<file path="src/rtl/uart_pkg.sv">
// rtl/uart_pkg.sv - shared constants and state encoding for the UART receive controller
package uart_pkg;

    localparam int FIFO_DEPTH_DEF = 8;
    localparam int TO_BITS_DEF    = 16;

    localparam logic [1:0] ST_OFF_ENC   = 2'd0;
    localparam logic [1:0] ST_IDLE_ENC  = 2'd1;
    localparam logic [1:0] ST_RECV_ENC  = 2'd2;
    localparam logic [1:0] ST_DRAIN_ENC = 2'd3;

    typedef enum logic [1:0] {
        S_OFF   = ST_OFF_ENC,
        S_IDLE  = ST_IDLE_ENC,
        S_RECV  = ST_RECV_ENC,
        S_DRAIN = ST_DRAIN_ENC
    } rx_state_t;

endpackage

</file>
<file path="src/rtl/uart_rx_fifo.sv">
// rtl/uart_rx_fifo.sv - synchronous show-ahead receive FIFO
//
// Ports:
//   clk, reset_n      clock; asynchronous active-high reset (empties the FIFO)
//   wr_en, wr_data    push request and word
//   rd_en             pop request (ignored while empty)
//   rd_data           head word, valid whenever empty=0 (reads as 0 when empty)
//   full, empty       occupancy flags
//   count             number of stored words
//   wr_drop           push request that could not be stored this cycle
module uart_rx_fifo
    import uart_pkg::*;
#(
    parameter int WIDTH = 9,
    parameter int DEPTH = FIFO_DEPTH_DEF
)(
    input  logic                     clk,
    input  logic                     reset_n,
    input  logic                     wr_en,
    input  logic [WIDTH-1:0]         wr_data,
    input  logic                     rd_en,
    output logic [WIDTH-1:0]         rd_data,
    output logic                     full,
    output logic                     empty,
    output logic [$clog2(DEPTH):0]   count,
    output logic                     wr_drop
);

    localparam int AW = $clog2(DEPTH);
    localparam int CW = AW + 1;

    logic [WIDTH-1:0] mem [DEPTH];
    logic [AW-1:0]    wr_ptr;
    logic [AW-1:0]    rd_ptr;
    logic             do_rd;
    logic             do_wr;

    assign empty   = (count == '0);
    assign full    = (count == CW'(DEPTH));
    assign do_rd   = rd_en && !empty;
    // A pop in the same cycle frees the slot, so a push into a full FIFO still lands.
    assign do_wr   = wr_en && (!full || do_rd);
    assign wr_drop = wr_en && !do_wr;
    assign rd_data = empty ? '0 : mem[rd_ptr];

    always_ff @(posedge clk or posedge reset_n) begin
        if (reset_n) begin
            wr_ptr <= '0;
            rd_ptr <= '0;
            count  <= '0;
        end else begin
            if (do_wr) wr_ptr <= wr_ptr + AW'(1);
            if (do_rd) rd_ptr <= rd_ptr + AW'(1);
            if (do_wr && !do_rd)
                count <= count + CW'(1);
            else if (do_rd && !do_wr)
                count <= count - CW'(1);
        end
    end

    always_ff @(posedge clk) begin
        if (do_wr) mem[wr_ptr] <= wr_data;
    end

endmodule

</file>
<file path="src/rtl/uart_rx_ctrl.sv">
// rtl/uart_rx_ctrl.sv - UART receive controller: config shadowing, receive FIFO, status
//
// Ports:
//   clk, reset_n                      clock; asynchronous active-high reset
//   cfg_en, cfg_ratio, cfg_parity_en,
//   cfg_parity_odd, cfg_flow,
//   cfg_timeout                       configuration (ratio/parity captured on enable)
//   rx_busy, rx_new_data,
//   rx_parity_err, rx_data            status and data from the bit receiver
//   rx_enb, ratio, parity_en,
//   parity_odd                        start permission and shadowed settings to the receiver
//   rd_en, rd_data, rd_perr, rd_valid show-ahead read port
//   fifo_count                        FIFO occupancy
//   overflow, timeout_irq, perr_count sticky status, cleared by stat_clr
module uart_rx_ctrl
    import uart_pkg::*;
#(
    parameter int RATIO_REG_SIZE = 8,
    parameter int DATA_BITS      = 8,
    parameter int FIFO_DEPTH     = FIFO_DEPTH_DEF,
    parameter int TO_BITS        = TO_BITS_DEF
)(
    input  logic                          clk,
    input  logic                          reset_n,
    input  logic                          cfg_en,
    input  logic [RATIO_REG_SIZE-1:0]     cfg_ratio,
    input  logic                          cfg_parity_en,
    input  logic                          cfg_parity_odd,
    input  logic                          cfg_flow,
    input  logic [TO_BITS-1:0]            cfg_timeout,
    input  logic                          rx_busy,
    input  logic                          rx_new_data,
    input  logic                          rx_parity_err,
    input  logic [DATA_BITS-1:0]          rx_data,
    output logic                          rx_enb,
    output logic [RATIO_REG_SIZE-1:0]     ratio,
    output logic                          parity_en,
    output logic                          parity_odd,
    input  logic                          rd_en,
    output logic [DATA_BITS-1:0]          rd_data,
    output logic                          rd_perr,
    output logic                          rd_valid,
    output logic [$clog2(FIFO_DEPTH):0]   fifo_count,
    output logic                          overflow,
    output logic                          timeout_irq,
    output logic [7:0]                    perr_count,
    input  logic                          stat_clr
);

    rx_state_t          state;
    rx_state_t          state_d;
    logic               shadow_load;
    logic               fifo_full;
    logic               fifo_empty;
    logic               wr_en;
    logic               wr_drop;
    logic               wr_ok;
    logic               rd_fire;
    logic [DATA_BITS:0] fifo_rd_word;
    logic [TO_BITS-1:0] to_cnt;
    logic [TO_BITS-1:0] to_next;
    logic               to_hit;
    logic               to_run;
    logic               to_set;

    always_ff @(posedge clk or posedge reset_n) begin
        if (reset_n) state <= S_OFF;
        else         state <= state_d;
    end

    always_comb begin
        state_d     = state;
        shadow_load = 1'b0;
        rx_enb      = 1'b0;
        case (state)
            S_OFF: begin
                if (cfg_en) begin
                    shadow_load = 1'b1;
                    state_d     = S_IDLE;
                end
            end
            S_IDLE: begin
                // Flow control only holds off new frames; a started frame is never cut.
                rx_enb = !(cfg_flow && fifo_full);
                if (rx_busy)      state_d = S_RECV;
                else if (!cfg_en) state_d = S_OFF;
            end
            S_RECV: begin
                rx_enb = 1'b1;
                // Frame end (data or framing abort) returns to IDLE, which then
                // honours a disable; otherwise a disable lets the frame finish in DRAIN.
                if (rx_new_data || !rx_busy) state_d = S_IDLE;
                else if (!cfg_en)            state_d = S_DRAIN;
            end
            S_DRAIN: begin
                if (!rx_busy && !rx_new_data) state_d = S_OFF;
            end
            default: state_d = S_OFF;
        endcase
    end

    // Receiver settings only move on the OFF->IDLE edge so a live frame never
    // sees its ratio or parity change underneath it.
    always_ff @(posedge clk or posedge reset_n) begin
        if (reset_n) begin
            ratio      <= '0;
            parity_en  <= 1'b0;
            parity_odd <= 1'b0;
        end else if (shadow_load) begin
            ratio      <= cfg_ratio;
            parity_en  <= cfg_parity_en;
            parity_odd <= cfg_parity_odd;
        end
    end

    assign wr_en = rx_new_data && (state != S_OFF);

    uart_rx_fifo #(
        .WIDTH (DATA_BITS + 1),
        .DEPTH (FIFO_DEPTH)
    ) u_fifo (
        .clk     (clk),
        .reset_n (reset_n),
        .wr_en   (wr_en),
        .wr_data ({rx_parity_err, rx_data}),
        .rd_en   (rd_en),
        .rd_data (fifo_rd_word),
        .full    (fifo_full),
        .empty   (fifo_empty),
        .count   (fifo_count),
        .wr_drop (wr_drop)
    );

    assign rd_valid = !fifo_empty;
    assign rd_data  = fifo_rd_word[DATA_BITS-1:0];
    assign rd_perr  = fifo_rd_word[DATA_BITS];
    assign wr_ok    = wr_en && !wr_drop;
    assign rd_fire  = rd_en && !fifo_empty;

    // Idle timeout: counts clocks while data sits unread and the line is quiet.
    // The irq is raised on the same edge the count reaches the limit, then the count holds.
    assign to_next = to_cnt + TO_BITS'(1);
    assign to_hit  = (cfg_timeout != '0) && (to_cnt >= cfg_timeout);
    assign to_run  = !rx_busy && rd_valid && (cfg_timeout != '0) && !to_hit;
    assign to_set  = to_run && (to_next == cfg_timeout);

    always_ff @(posedge clk or posedge reset_n) begin
        if (reset_n) begin
            to_cnt      <= '0;
            timeout_irq <= 1'b0;
            overflow    <= 1'b0;
            perr_count  <= 8'd0;
        end else begin
            if (stat_clr || wr_en || rd_fire)
                to_cnt <= '0;
            else if (to_run)
                to_cnt <= to_next;

            if (stat_clr)
                timeout_irq <= 1'b0;
            else if (to_set && !wr_en && !rd_fire)
                timeout_irq <= 1'b1;

            if (stat_clr)
                overflow <= 1'b0;
            else if (wr_drop)
                overflow <= 1'b1;

            if (stat_clr)
                perr_count <= 8'd0;
            else if (wr_ok && rx_parity_err && (perr_count != 8'hFF))
                perr_count <= perr_count + 8'd1;
        end
    end

endmodule

</file>
<file path="config.mk">
export PLATFORM = ihp-sg13g2
export DESIGN_NAME = uart_rx_ctrl
export DESIGN_NICKNAME = d
export VERILOG_FILES = /design/src/rtl/uart_pkg.sv /design/src/rtl/uart_rx_fifo.sv /design/src/rtl/uart_rx_ctrl.sv
export SDC_FILE = /design/constraint.sdc
export NUM_CORES = 1
export LEC_CHECK = 0
export BUFFER_PORTS_ARGS = -buffer_cell sg13g2_buf_2
export CAP_MARGIN = 30
export CORE_ASPECT_RATIO = 1.2
export CORE_MARGIN = 20
export CORE_UTILIZATION = 40
export DETAILED_ROUTE_END_ITERATION = 12
export HOLD_SLACK_MARGIN = 0.06
export MAX_ROUTING_LAYER = Metal4
export PLACE_DENSITY = 0.68
export SYNTH_ARGS = -nofsm -noshare
export SYNTH_HDL_FRONTEND = slang
export SYNTH_SLANG_ARGS = --single-unit
</file>
<file path="constraint.sdc">
create_clock -name clk -period 3.3 [get_ports clk]
set_input_delay 0.33 -clock clk [delete_from_list [all_inputs] [get_ports clk]]
set_output_delay 0.33 -clock clk [all_outputs]
set_load 0.03 [all_outputs]
</file>
==> impl_metrics.toml, run 1 <==
[die]
die_h_um = 227
num_rows = 48
tap_cells = 0
die_w_um = 196
coreArea_um2 = 28200
dieArea_um2 = 44400
io_pins = 78
start_util = 0.413

[route]
vias = 4696
drc = 0
finalWirelength_um = 22100
dr.pass1.iters = 5
ant_nets = 0
vias_per_cell = 6.00
first_iter_violations = 211
wl_per_cell_um = 28.2

[clock_tree]
ctsHoldBuffers = 0
cts_root_buf = "buf_8"
h-tree-depth = 5
cts_buffers = 49
clk_latency_ps = 370
clock_sinks = 120
clkTransAtPathRegs_ps = 20
cts_tree = "done"
ctsResizeCount = 0
post-cts-setup-buffer-count = 0
clk_path_buf_depth = 3

[timing]
setup_tns_ps = 0
drv_fanout = 1
fmax_ghz = 0.489
rsz0062_at_grt = "false"
drv_slew = 0
tightest_slew_ps = 488
fin_skew_ps = 6.96
fin_crit_sh = 0.620
slew_headroom = 0.806
hold_viol_final = 0
fin_crit_ps = 2040
setup_viol = 0

[grt]
grt_use_metal3 = 0.0933
first_global_vias = 4902
gr-total-overflow = 0
metal4_usage = 0
grt_max_degree = 17
grt_antenna_before_repair = 0
grt_pass1_wl_um = 34300
grt_usage = 0.0933
use_metal2 = 0.187
busiest_layer = "Metal2"

[worst_setup_path]
critical_path.slowest_cell = "buf_1"
critPathRequiredTime_ps = 2970
critPathCapture = "rd_data[1]"
r2r_cells = 10
cp-start-kind = "flip-flop"
crit_family = "buffers and inverters"
crit_type = "flip-flop to output pin"
critical_path.reg2reg.startpoint = "to_cnt[8]"
regToRegEndpoint = "to_cnt[13]"
cp-end-kind = "output pin"
cp-startpoint = "u_fifo.rd_ptr[0]"
crit_path_max_incr_delay_ps = 420
worst_ep_arrival_time_ps = 1710
cp_cell_sequence = "buf_1, mux4_1, nand2_1, a21oi_1, buf_2"
worstPathMaxFanout = 8
reg2reg_slack_ps = 1340
cp.depth = 5
path_buf_inv = 2

[cells_and_area]
nFillCells = 1567
multi_input_area_um2 = 5110
instances_no_fill = 783
ff_latch_area_um2 = 5880
final_nets = 820
area_growth_pct = 21.6
n_antenna_cell = 0
final_layout_size_suffix_gt1_frac = 0.167

[pwr]
p_leak_nw = 976
power_density_nw_per_um2 = 463
total_power_mw = 6.55
irDropWorstVdd_mv = 6.10

[logic_synthesis]
synth_top_cells_by_area = "dfrbpq_1 (50%), mux2_1 (13%), mux4_1 (5.9%)"
ys_types = 33
synthTopCellsByCount = "dfrbpq_1 (120), mux2_1 (84), a21oi_1 (37), nand2_1 (35)"
syn_area_um2 = 11600
netlist_instances = 596
syn_avg_cell_area_um2 = 19.5
synthFlopType = "dfrbpq_1"
ys_seq_area_frac = 0.505
synth_most_common_cell = "dfrbpq_1"
synth-seq-cells = 120
synth_top_area_cell = "dfrbpq_1"
yosysWarnings = 1
synth_top_area_share = 0.505

[flow_run]
cap_violations = 0

[run_status]
violations = "fanout limit"
outcome = "complete, but fails checks"

[placed_design]
dp_hpwl_um = 16800
globalplace.congestion = 0.642
dp.cells = 726
io_buffer_count = 77

[min_path]
min_path_type = "primary input to flip-flop"
min_path_cells = 2
## power by group
group / total, mW / internal [mW] / switching (mW)
clock: 1.99 / 1.44 / 0.552
sequential: 3.00 / 2.75 / 0.255
combinational: 1.55 / 0.832 / 0.721
## flip-flops by register name, indices dropped and copies added (netlist names)
signal and flops:
u_fifo.mem 72, to_cnt 16, perr_count 8, ratio 8, u_fifo.count 4, u_fifo.rd_ptr 3, u_fifo.wr_ptr 3, state 2
overflow 1, parity_en 1, parity_odd 1, timeout_irq 1
## how the worst min path moves through the flow
stage / end / startpoint
global placement: u_fifo.wr_ptr[0] / u_fifo.wr_ptr[0]
CTS: overflow / stat_clr
finish: overflow / stat_clr
detailed placement: u_fifo.wr_ptr[0] / u_fifo.wr_ptr[0]
floorplan: u_fifo.mem[1][8] / u_fifo.mem[1][8]
global route: ratio[2] / cfg_ratio[2]
## per-layer routing
metal   wire length (µm)  vias to the layer above  share of wire
Metal2             13100                     2131           0.59
Metal5                 0                        -              0
Metal1                 -                     2495              -
Metal3              8600                       70           0.39
Metal4               406                        0          0.018
## logic make-up after synthesis
group,after synthesis,synth area share
AO/OA/AOI/OAI,82,0.0711
XOR/XNOR,28,0.0349
buffers and inverters,80,0.0550
flip-flops,120,0.505
multiplexers,102,0.190
other,1,0.000623
AND/OR/NAND/NOR,183,0.144
## cell usage in the layout, fill, tap and decap left out, types with 2 or more instances in the layout
cell and n:
a21o_1 16, a21oi_1 37, a221oi_1 3, a22oi_1 5, and2_1 5, and3_1 7, and4_1 4, buf_1 32
buf_16 16, buf_2 77, buf_8 33, dfrbpq_1 120, inv_1 37, mux2_1 84, mux4_1 18, nand2_1 35
nand2b_1 22, nand3_1 29, nand3b_1 6, nand4_1 12, nor2_1 29, nor2_2 2, nor2b_1 11, nor3_1 13
nor4_1 5, o21ai_1 21, tiehi 72, xnor2_1 18, xor2_1 10
## metrics by stage
stage	hold WS [ps]	worst slack [ps]	instance area, µm²	util
floorplan	262	1830	12200	-
global placement	278	1400	12600	0.447
detailed placement	277	1300	12600	0.447
CTS	132	1240	14200	0.502
global route	136	1160	14200	0.502
finish	143	1260	14200	0.502
## area by class of cell
| cell class | count | share of cell area |
|---|---|---|
| tie | 72 | 0.0369 |
| clock buffer | 49 | 0.106 |
| sequential | 120 | 0.415 |
| timing repair buffer | 109 | 0.0657 |
| clock inverter | 8 | 0.00308 |
| inverter | 30 | 0.0117 |
| multi-input combinational | 395 | 0.361 |
No activity file was read; power rests on OpenSTA's default activity.
==> run 2: changes to the inputs <==
- clock period: 3.3 -> 2.1 ns (I/O delays scaled with it)
==> run 2 against run 1 <==
  * The flow still finishes with violations (fanout limit)
  * Clock power up 59%
  * Clock-buffer cell count unchanged
  * Wire length up 3.5%
  * Non-clock buffer count up 23
  * Clock skew up 13 ps
  * Critical path depth up 3
  * Sequential share of layout area down 0.92 points
  * Cell area up 2.3%
  * Hold slack worse by 64 ps
  * Sequential cell count unchanged
  * Worst setup slack worse by 980 ps
==> impl_metrics.toml, run 2 (synthesis gave the netlist of run 1 again) <==
[route]
first_iter_violations = 247
vias_per_cell = 6.16
vias = 4961
ant_nets = 0
drc = 0
wl_per_cell_um = 28.4
dr.pass1.iters = 4
finalWirelength_um = 22900

[grt]
grt_pass1_wl_um = 35300
grt_max_degree = 17
first_global_vias = 5023
grt_antenna_before_repair = 0
gr-total-overflow = 0
grt_usage = 0.0963

[run_status]
violations = "fanout limit"
outcome = "complete, but fails checks"

[cells_and_area]
area_growth_pct = 24.4
n_antenna_cell = 0
nFillCells = 1545
final_util = 0.513
final_cell_mix = "dfrbpq_1 (120), buf_2 (85), mux2_1 (84)"
final_common_cell = "dfrbpq_1"
final_nets = 843
largest_reg_flops = 72
final_layout_size_suffix_gt1_frac = 0.174
largestRegisters = "u_fifo.mem (72), to_cnt (16)"
regMostFlops = "u_fifo.mem"

[worst_setup_path]
worstPathMaxFanout = 8
crit_path_max_incr_delay_ps = 290
worst_ep_arrival_time_ps = 2070
cp_cell_sequence = "or3_1, nor3_1, nor2_1, and2_1, nand2_1, nor2_1, buf_1, mux2_1"
path_buf_inv = 1
crit_family = "simple AND/OR/NAND/NOR gates"
crit_type = "flip-flop to flip-flop"
critPathRequiredTime_ps = 2350
cp-start-kind = "flip-flop"
critical_path.slowest_cell = "buf_1"
cpMostUsedCell = "nor2_1"
cp-end-kind = "flip-flop"

[timing]
fin_crit_sh = 0.868
drv_slew = 0
drv_fanout = 1
tightest_slew_ps = 404
setup_viol = 0
setup_tns_ps = 0
hold_viol_final = 0
rsz0062_at_grt = "false"
slew_headroom = 0.839
fmax_ghz = 0.549
fin_skew_ps = 20.2
fin_crit_ps = 1820

[placed_design]
dp_hpwl_um = 17100
globalplace.congestion = 0.649
io_buffer_count = 77

[clock_tree]
clkTransAtPathRegs_ps = 20
clk_latency_ps = 380
cts_tree = "done"
clk_path_buf_depth = 3
cts_root_buf = "buf_8"
h-tree-depth = 5
clock_sinks = 120
cts_buffers = 49

[die]
num_rows = 48
start_util = 0.413
die_w_um = 196
dieArea_um2 = 44400
coreArea_um2 = 28200
tap_cells = 0
io_pins = 78
die_h_um = 227

[pwr]
p_leak_nw = 963
irDropWorstVdd_mv = 8.28
power_density_nw_per_um2 = 716

[min_path]
min_path_type = "primary input to flip-flop"

[flow_run]
cap_violations = 0
-- run 2: cell types whose count changed in the layout (fill, tap and decap cells not counted) --
cell,change
nor2_1,-1
dlygate4sd3_1,+15
nor2_2,+1
buf_2,+8
-- run 2: final timing paths --
check,start,endpoint,slack (ps),cells after the start
max,u_fifo.count[1],u_fifo.mem[7][0],280,8
min,cfg_en,state[0],80,3
max reg2reg,u_fifo.count[1],u_fifo.mem[7][0],280,8
min reg2reg,u_fifo.wr_ptr[0],u_fifo.wr_ptr[0],290,1
max in group asynchronous,reset_n,perr_count[6],1480,4
min in group asynchronous,reset_n,ratio[1],140,2
-- run 2: where the power goes --
part | internal, mW | switching [mW]
clock network | 2.27 | 0.897
logic | 1.33 | 1.15
registers | 4.32 | 0.393
-- run 2: timing repair --
action,in CTS,in global routing
setup buffers,0,0
hold endpoints to repair,13,27
gates resized for setup,0,1
hold buffers,11,4
endpoints found under the setup margin,0,1
-- run 2: cell type report --
cell class	instances	area [µm²]	share of cell area
Timing Repair Buffer	132	1250	0.0862
Clock inverter	8	43.5	0.00301
Clock buffer	49	1500	0.104
Multi-Input combinational cell	395	5120	0.353
Inverter	30	165	0.0114
Sequential cell	120	5880	0.406
Tie cell	72	523	0.0361
-- run 2: stage by stage --
step	std cells	cell area (µm²)	setup WS (ps)	power, mW	hold slack (ps)
after detailed placement	734	12700	188	7.21	279
after global placement	734	12700	244	7.13	276
after global routing	806	14500	116	10.8	62.0
after floorplan	667	12200	627	6.52	262
final	806	14500	278	10.4	79.3
after CTS	802	14400	154	10.4	62.9
-- run 2: worst min-delay path: cells and delay by family --
family	cells	cell delay, ps
compound gates	2	110
buf+inv	1	80
-- run 2: metal layers --
| metal | global-route usage | up-vias | share of wire | routed length (µm) |
|---|---|---|---|---|
| Metal1 | - | 2562 | - | - |
| Metal2 | 0.187 | 2281 | 0.57 | 13100 |
| Metal3 | 0.0999 | 118 | 0.40 | 9200 |
| Metal4 | 0.000902 | 0 | 0.025 | 574 |
| Metal5 | - | - | 0 | 0 |
